==> src/rtl/ram_writer_if.sv <==
// Valid/ready word stream feeding ram_writer.
`timescale 1ns/1ps
interface ram_writer_if #(
    parameter int unsigned DATA_WIDTH = 16
);
    logic signed [DATA_WIDTH-1:0] din;
    logic                         din_valid;
    logic                         din_ready;

    modport master (output din, output din_valid, input din_ready);
    modport slave  (input din, input din_valid, output din_ready);
endinterface

==> src/rtl/ram_writer.sv <==
// Loads a burst from a valid/ready stream into a dual-port RAM at a wrapping base address;
// independent registered read port. Optional burst checksum under RAM_WRITER_CHECKSUM_EN.
`timescale 1ns/1ps
module ram_writer #(
    parameter int unsigned ADDRESS_WIDTH = 7,
    parameter int unsigned DATA_WIDTH    = 16,
    parameter int unsigned RAM_SIZE      = 128
) (
    input  logic                            clk,
    input  logic                            rst,
    input  logic                            i_start,
    input  logic [ADDRESS_WIDTH-1:0]        i_base_addr,
    input  logic [ADDRESS_WIDTH:0]          i_length,
    ram_writer_if.slave                     s_if,
    output logic                            o_busy,
    output logic                            o_done,
    input  logic                            i_en2,
    input  logic [ADDRESS_WIDTH-1:0]        i_addr2,
    output logic signed [DATA_WIDTH-1:0]    o_do2,
    output logic [DATA_WIDTH-1:0]           o_checksum
);
    localparam int unsigned LW = ADDRESS_WIDTH + 1;
    localparam logic [LW-1:0] SIZE_L = LW'(RAM_SIZE);
    localparam logic [ADDRESS_WIDTH-1:0] LAST_ADDR = ADDRESS_WIDTH'(RAM_SIZE - 1);

    typedef enum logic [1:0] {S_IDLE, S_LOAD, S_FINISH} state_t;

    state_t                       r_state;
    state_t                       w_state_nxt;
    logic [ADDRESS_WIDTH-1:0]     r_wa;
    logic [LW-1:0]                r_len;
    logic [LW-1:0]                r_count;
    logic                         r_din_ready;
    logic                         r_busy;
    logic                         r_done;
    logic signed [DATA_WIDTH-1:0] r_do2;
    logic                         w_start_acc;
    logic                         w_hs;
    logic                         w_we;
    logic                         w_last;
    logic [ADDRESS_WIDTH-1:0]     w_base_wrapped;

    logic signed [DATA_WIDTH-1:0] r_mem [RAM_SIZE];

    assign w_start_acc = (r_state == S_IDLE) && i_start;
    assign w_hs        = s_if.din_valid && r_din_ready;
    assign w_we        = w_hs && !rst;
    assign w_last      = (r_count == r_len - LW'(1));
    // Base may exceed RAM_SIZE when RAM_SIZE is not a power of two.
    assign w_base_wrapped = ({1'b0, i_base_addr} >= SIZE_L)
                          ? ADDRESS_WIDTH'({1'b0, i_base_addr} - SIZE_L)
                          : i_base_addr;

    assign s_if.din_ready = r_din_ready;
    assign o_busy         = r_busy;
    assign o_done         = r_done;
    assign o_do2          = r_do2;

    // Next-state logic.
    always_comb begin
        w_state_nxt = r_state;
        case (r_state)
            S_IDLE: begin
                if (i_start) begin
                    w_state_nxt = (i_length != '0) ? S_LOAD : S_FINISH;
                end
            end
            S_LOAD: begin
                if (w_hs && w_last) begin
                    w_state_nxt = S_FINISH;
                end
            end
            S_FINISH: w_state_nxt = S_IDLE;
            default:  w_state_nxt = S_IDLE;
        endcase
    end

    // State register.
    always_ff @(posedge clk) begin
        if (rst) begin
            r_state <= S_IDLE;
        end else begin
            r_state <= w_state_nxt;
        end
    end

    // Status outputs registered from the next state so they align with it.
    always_ff @(posedge clk) begin
        if (rst) begin
            r_din_ready <= 1'b0;
            r_busy      <= 1'b0;
            r_done      <= 1'b0;
        end else begin
            r_din_ready <= (w_state_nxt == S_LOAD);
            r_busy      <= (w_state_nxt == S_LOAD);
            r_done      <= (w_state_nxt == S_FINISH);
        end
    end

    // Burst bookkeeping: wrapping write address and word count.
    always_ff @(posedge clk) begin
        if (rst) begin
            r_wa    <= '0;
            r_len   <= '0;
            r_count <= '0;
        end else if (w_start_acc) begin
            r_wa    <= w_base_wrapped;
            r_len   <= i_length;
            r_count <= '0;
        end else if (w_hs) begin
            r_count <= r_count + LW'(1);
            r_wa    <= (r_wa == LAST_ADDR) ? '0 : r_wa + ADDRESS_WIDTH'(1);
        end
    end

    // Write port.
    always_ff @(posedge clk) begin
        if (w_we) begin
            r_mem[r_wa] <= s_if.din;
        end
    end

    // Read port, read-first against a same-cycle write.
    always_ff @(posedge clk) begin
        if (rst) begin
            r_do2 <= '0;
        end else if (i_en2) begin
            r_do2 <= r_mem[i_addr2];
        end
    end

`ifdef RAM_WRITER_CHECKSUM_EN
    logic [DATA_WIDTH-1:0] r_acc;
    logic [DATA_WIDTH-1:0] w_acc_nxt;
    logic [DATA_WIDTH-1:0] r_checksum;

    always_comb begin
        w_acc_nxt = r_acc;
        if (w_start_acc) begin
            w_acc_nxt = '0;
        end else if (w_hs) begin
            w_acc_nxt = r_acc + $unsigned(s_if.din);
        end
    end

    // Checksum publishes in the done cycle and holds until the next burst completes.
    always_ff @(posedge clk) begin
        if (rst) begin
            r_acc      <= '0;
            r_checksum <= '0;
        end else begin
            r_acc <= w_acc_nxt;
            if (w_state_nxt == S_FINISH && r_state != S_FINISH) begin
                r_checksum <= w_acc_nxt;
            end
        end
    end

    assign o_checksum = r_checksum;
`else
    assign o_checksum = '0;
`endif

endmodule

==> src/flat_wrapper.sv <==
// flat-port wrapper written by rule: the top's interface ports become plain ports
module ram_writer_flat 
#(
    parameter int unsigned ADDRESS_WIDTH = 7,
    parameter int unsigned DATA_WIDTH    = 16,
    parameter int unsigned RAM_SIZE      = 128
)
  (clk, rst, i_start, i_base_addr, i_length, o_busy, o_done, i_en2, i_addr2, o_do2, o_checksum, s_if_din, s_if_din_valid, s_if_din_ready);
  ram_writer_if #(.DATA_WIDTH(DATA_WIDTH)) s_if_i ();
  input  logic clk;
  input  logic rst;
  input  logic i_start;
  input  logic [ADDRESS_WIDTH-1:0] i_base_addr;
  input  logic [ADDRESS_WIDTH:0] i_length;
  output logic o_busy;
  output logic o_done;
  input  logic i_en2;
  input  logic [ADDRESS_WIDTH-1:0] i_addr2;
  output logic signed [DATA_WIDTH-1:0] o_do2;
  output logic [DATA_WIDTH-1:0] o_checksum;
  input wire logic [$bits(s_if_i.din)-1:0] s_if_din;
  input wire logic [$bits(s_if_i.din_valid)-1:0] s_if_din_valid;
  output wire logic [$bits(s_if_i.din_ready)-1:0] s_if_din_ready;
  assign s_if_i.din = s_if_din;
  assign s_if_i.din_valid = s_if_din_valid;
  assign s_if_din_ready = s_if_i.din_ready;
  ram_writer #(.ADDRESS_WIDTH(ADDRESS_WIDTH), .DATA_WIDTH(DATA_WIDTH), .RAM_SIZE(RAM_SIZE)) u_core (.clk(clk), .rst(rst), .i_start(i_start), .i_base_addr(i_base_addr), .i_length(i_length), .s_if(s_if_i), .o_busy(o_busy), .o_done(o_done), .i_en2(i_en2), .i_addr2(i_addr2), .o_do2(o_do2), .o_checksum(o_checksum));
endmodule
==> config.mk <==
export PLATFORM = ihp-sg13g2
export DESIGN_NAME = ram_writer_flat
export DESIGN_NICKNAME = d
export VERILOG_FILES = /design/src/rtl/ram_writer_if.sv /design/src/rtl/ram_writer.sv /design/src/flat_wrapper.sv
export SDC_FILE = /design/constraint.sdc
export NUM_CORES = 2
export LEC_CHECK = 0
export BUFFER_PORTS_ARGS = -buffer_cell sg13g2_buf_2
export CAP_MARGIN = 20
export CELL_PAD_IN_SITES_DETAIL_PLACEMENT = 0
export CELL_PAD_IN_SITES_GLOBAL_PLACEMENT = 1
export CORE_AREA = 18 18 631 757
export DETAILED_ROUTE_END_ITERATION = 6
export DIE_AREA = 0 0 649 775
export HOLD_SLACK_MARGIN = 0.15
export PLACE_DENSITY = 0.66
export SKIP_CTS_REPAIR_TIMING = 1
export SLEW_MARGIN = 20
export SYNTH_ARGS = -nofsm -noshare
export SYNTH_HDL_FRONTEND = slang
export SYNTH_SLANG_ARGS = --single-unit
==> constraint.sdc <==
create_clock -name clk -period 3.05 [get_ports clk]
set_input_delay 0.305 -clock clk [delete_from_list [all_inputs] [get_ports clk]]
set_output_delay 0.305 -clock clk [all_outputs]
set_load 0.03 [all_outputs]
## Yosys cells after proc, flatten, opt, wreduce, memory -nomap -nowiden

Memory sizes are Yosys's and may differ from the RTL's. A register that Yosys moved wholly into a read port is not among the register bits.
Index checks and enable logic that the tools add are counted.

- Mux-type cells: 9
- Eq/ne operators: 5
- $add $sub $neg: 3
- Reductions and logical operators: 9

Operator list:

| cell | number |
|---|---|
| 7-bit 2-to-1 mux | 3 |
| 8-bit by 1-bit adder with 8-bit output, second input constant | 1 |
| 8-bit == test | 1 |
| 8-bit nonzero test | 1 |
| 8-bit by 1-bit subtractor with 8-bit output, second input constant | 1 |
| 7-bit by 1-bit adder with 7-bit output, second input constant | 1 |
| 7-bit == test, second input constant | 1 |
| 2-bit 2-to-1 mux | 3 |
| 2-bit by 1-bit == test with 1-bit output, second input constant | 2 |
| 1-bit logical AND | 4 |
| 2-bit one-hot mux with 2 select lines | 1 |
| 2-bit == test, second input constant | 1 |
| 2-bit zero test | 1 |
| 1-bit 2-to-1 mux | 2 |
| 2-bit nonzero test | 1 |
| 2-bit OR reduction | 1 |
| 1-bit zero test | 1 |

- Logic and storage cells: 33
- Flip-flop bits (word level): 27
- Output and inout port bits: 35
- Memories: 1
- Bits in writable memories: 2048
- Bits of input ports: 43

Memories:

| memory | depth | width | rd ports | clocked after memory_dff | write ports | line | RTL |
|---|---|---|---|---|---|---|---|
| u_core.r_mem | 128 | 16 | 1 | 1 | 1 | ram_writer.sv:43 | `logic signed [DATA_WIDTH-1:0] r_mem [RAM_SIZE];` |

## Depth between registers and ports, before layout

- Depth in word-level cells: 6
- Depth in mapped cells: 11
- Gate-level depth less buffers: 6

## Least setup slack after synthesis

OpenSTA, ideal clock, no wires.

- Path type: input port to flip-flop
- Start: input port i_addr2[2]
- End: register u_core.r_do2[6], in the netlist u_core.o_do2[6] (read register of u_core.r_mem)
- Path slack: 1.613 ns
- Cell stages on the path: 9
- Arrival time: 1.311 ns
- Data required time: 2.925 ns
- Cell sequence: buf_16 buf_16 buf_16 buf_8 mux4_1 mux4_1 mux2_1 a22oi_1 nand3_1

RTL lines:

| item | line | RTL |
|---|---|---|
| from (decl) | flat_wrapper.sv:18 | `input logic [ADDRESS_WIDTH-1:0] i_addr2;` |
| to (decl) | ram_writer.sv:36 | `logic signed [DATA_WIDTH-1:0] r_do2;` |

==> flow_summary.json <==
{
  "dr.first_iter.drc_count": 3167,
  "place_congestion": 0.4965,
  "drc": 0,
  "wl_per_cell_um": 44.90,
  "arrival_ps": 2790,
  "path_delay_family": "simple AND/OR/NAND/NOR gates",
  "area_delta_synth_final_pct": 15.09,
  "cts_buffers": 335,
  "swShare_pct": 15.76,
  "timing_hold_violations_final": 0,
  "multiInputGateArea_um2": 67340,
  "critPathKind": "flop to flop",
  "start_kind": "flop",
  "startpoint": "u_core.r_state[0]$_SDFF_PP0_",
  "cp_cell_sequence": "nand2_2, nor3_2, nand2_2, buf_4, nor2_1, buf_2, mux2_1",
  "synth-seq-cells": 2089,
  "slew_headroom_pct": 72.49,
  "vias": 57000,
  "die_h_um": 775,
  "final_common_cell": "mux2_1",
  "drt-metal2-wl_mm": 216.3,
  "wl_metal4_mm": 8.049,
  "switching_power_mw": 10.72,
  "yosys_most_used_dff": "dfrbpq_1",
  "path_clk_slew_ps": 20,
  "fin_crit_sh_pct": 80.56,
  "setup_tns_ps": 0,
  "cts_max_level": 6,
  "rr_endpoint": "u_core.r_mem[112][9]$_DFFE_PP_",
  "n_fill_cell": 24250,
  "cts_num_sinks": 2089,
  "nets": 9129,
  "num_tap_cells": 0,
  "wl_mm": 410.4,
  "worst_slew_pin_slew_ps": 689.7,
  "p_per_area_nw_per_um2": 320.9,
  "io_buffers": 61,
  "final_cell_area_um2": 212000,
  "wl_metal3_mm": 184.9,
  "cp.required_ps": 3380,
  "netlist_area_um2": 184200,
  "regArea_um2": 102300,
  "floorplan.initialDensity_pct": 40.81,
  "gr-usage-all-layers_pct": 10.19,
  "rows": 195,
  "r2r-start": "u_core.r_state[0]$_SDFF_PP0_",
  "ir_worst_vdd_mv": 6.500,
  "ys_types": 41,
  "core_area_um2": 451500,
  "synth_top_area_share_pct": 55.55,
  "min_period_ps": 2457,
  "final.setup_skew_ps": 19.15,
  "p_int_mw": 57.30,
  "synth_cells": 6318,
  "clockPowerShare_pct": 39.6,
  "violations": "max-fanout violations",
  "tritoncts": "done",
  "crit_slowest_cell": "nor2_1",
  "drive_above_1_share_pct": 9.060,
  "placed_cell_area_um2": 194200,
  "cp-end-kind": "flop",
  "worstHoldStart": "s_if_din[14]",
  "status": "complete, but fails checks",
  "worst-path-buf-inv": 2,
  "cpPeakStageDelay_ps": 510,
  "grt_max_degree": 9,
  "r2r_setup_slack_ps": 590,
  "holdPathStages": 2,
  "p_leak_nw": 16450,
  "netlist_top_cells_area": "dfrbpq_1 56%, mux2_1 21%, mux4_1 12%",
  "combPwrFrac_pct": 4.4,
  "min_to": "u_core.r_mem[114][14]$_DFFE_PP_",
  "yosys.area.top_type": "dfrbpq_1",
  "rr_worst_depth": 7,
  "antenna_found_initial": 8,
  "setup_violations": 0,
  "crit_path_frequent_cell": "nand2_2",
  "hold_class": "primary input to flop",
  "synth-seq-area-share_pct": 55.55,
  "clock-root-buffer": "buf_16",
  "overflow": 0,
  "p_seq_share_pct": 56.0,
  "fmax_mhz": 407.0,
  "grt_pass1_wl_mm": 570.8,
  "dp_hpwl_mm": 314.2,
  "clockBufferDepth": 4,
  "path_max_fanout": 8,
  "drt-vias-per-instance": 6.236,
  "ioPinCount": 78,
  "drtPass1Iterations": 5,
  "ant_nets": 0,
  "max_cap_violations": 0,
  "ys.warnings.count": 1,
  "clk_latency_ps": 460,
  "syn_area_per_cell_um2": 29.16,
  "drv_fanout": 2,
  "mostFrequentLayoutCells": "2139 x mux2_1, 2089 x dfrbpq_1, 2089 x tiehi",
  "die_area_um2": 503000,
  "grt_pass1_vias": 62080,
  "final_max_slew_viol_count": 0,
  "rsz0062_at_grt": "no",
  "die_w_um": 649
}
registers in the layout (all words and copies together) (netlist names):
signal / flops
u_core.r_count: 8
u_core.r_wa: 7
u_core.r_len: 8
u_core.r_mem: 2048
u_core.o_done: 1
u_core.o_do2: 16
u_core.r_state: 1
per-stage QoR:
step | util, % | setup WS (ps) | hold slack [ps] | cells | total power, mW
6_report | 46.96 | 592.9 | 280.5 | 9140 | 68.03
5_1_grt | 46.95 | 469.6 | 159.6 | 9128 | 69.35
4_1_cts | 46.81 | 615.6 | -158.1 | 9089 | 68.01
3_5_place_dp | 43.01 | 396.5 | 308.0 | 8710 | 41.32
3_3_place_gp | 43.01 | 315.7 | 291.6 | 8710 | 41.30
2_1_floorplan | - | 1613 | 277.6 | 8421 | 40.62
power by group through the flow:
stage | Clock [mW] | Sequential [mW] | Combinational, mW
6_report | 26.9 | 38.1 | 2.98
3_5_place_dp | 0 | 38.4 | 2.91
2_1_floorplan | 0 | 38.3 | 2.30
5_1_grt | 28.0 | 38.1 | 3.21
3_3_place_gp | 0 | 38.4 | 2.90
4_1_cts | 27.0 | 38.1 | 2.92
layout make-up:
| cell class | count | share of cell area, % |
|---|---|---|
| Antenna cell | 12 | 0.03081 |
| Clock inverter | 1 | 0.002567 |
| Multi-Input combinational cell | 3429 | 31.76 |
| Tie cell | 2105 | 7.206 |
| Inverter | 22 | 0.06504 |
| Sequential cell | 2089 | 48.27 |
| Clock buffer | 378 | 8.087 |
| Timing Repair Buffer | 1104 | 4.581 |
layer usage:
layer   track usage (%)  share of wire (%)
Metal2            24.45                 53
Metal3            16.73                 45
Metal4           0.2259                2.0
Metal5          0.06498               0.28
cell usage after synthesis, types with 28 or more instances:
master / instances
nor2_2: 48
nand2_1: 108
nand2_2: 40
buf_2: 40
buf_4: 96
o21ai_1: 50
dfrbpq_1: 2089
mux4_1: 568
mux2_1: 2139
a22oi_1: 47
a221oi_1: 28
a21oi_1: 50
buf_1: 277
buf_8: 268
nor3_1: 38
nand3_1: 34
buf_16: 95
and2_1: 39
nand2b_1: 34
nor2_1: 94
worst max path at each step:
stage	cells past startpoint	endpoint	slack (ps)
finish	7	u_core.r_mem[112][9]$_DFFE_PP_	590
global route	7	u_core.r_mem[112][5]$_DFFE_PP_	470
CTS	7	u_core.r_mem[112][15]$_DFFE_PP_	620
detailed placement	10	u_core.o_do2[1]$_SDFFE_PP0P_	400
global placement	10	u_core.o_do2[1]$_SDFFE_PP0P_	320
floorplan	9	u_core.o_do2[6]$_SDFFE_PP0P_	1610
cells by family (layout without fill, tap and decap cells):
family          Yosys count  after routing  synth area share, %
simple gates            522            522                2.559
buf+inv                 798           1505                7.890
other cells               2           2117             0.007879
xor+xnor                 16             16               0.1261
flops                  2089           2089                55.55
compound gates          184            184                1.052
mux                    2707           2707                32.81
worst register-to-register path: stages, from the launching register on:
cell	delay, ps
dfrbpq_1	290
nand2_2	120
nor3_2	340
nand2_2	330
buf_4	250
nor2_1	510
buf_2	300
mux2_1	200
No activity file was read; power rests on OpenSTA's default activity.
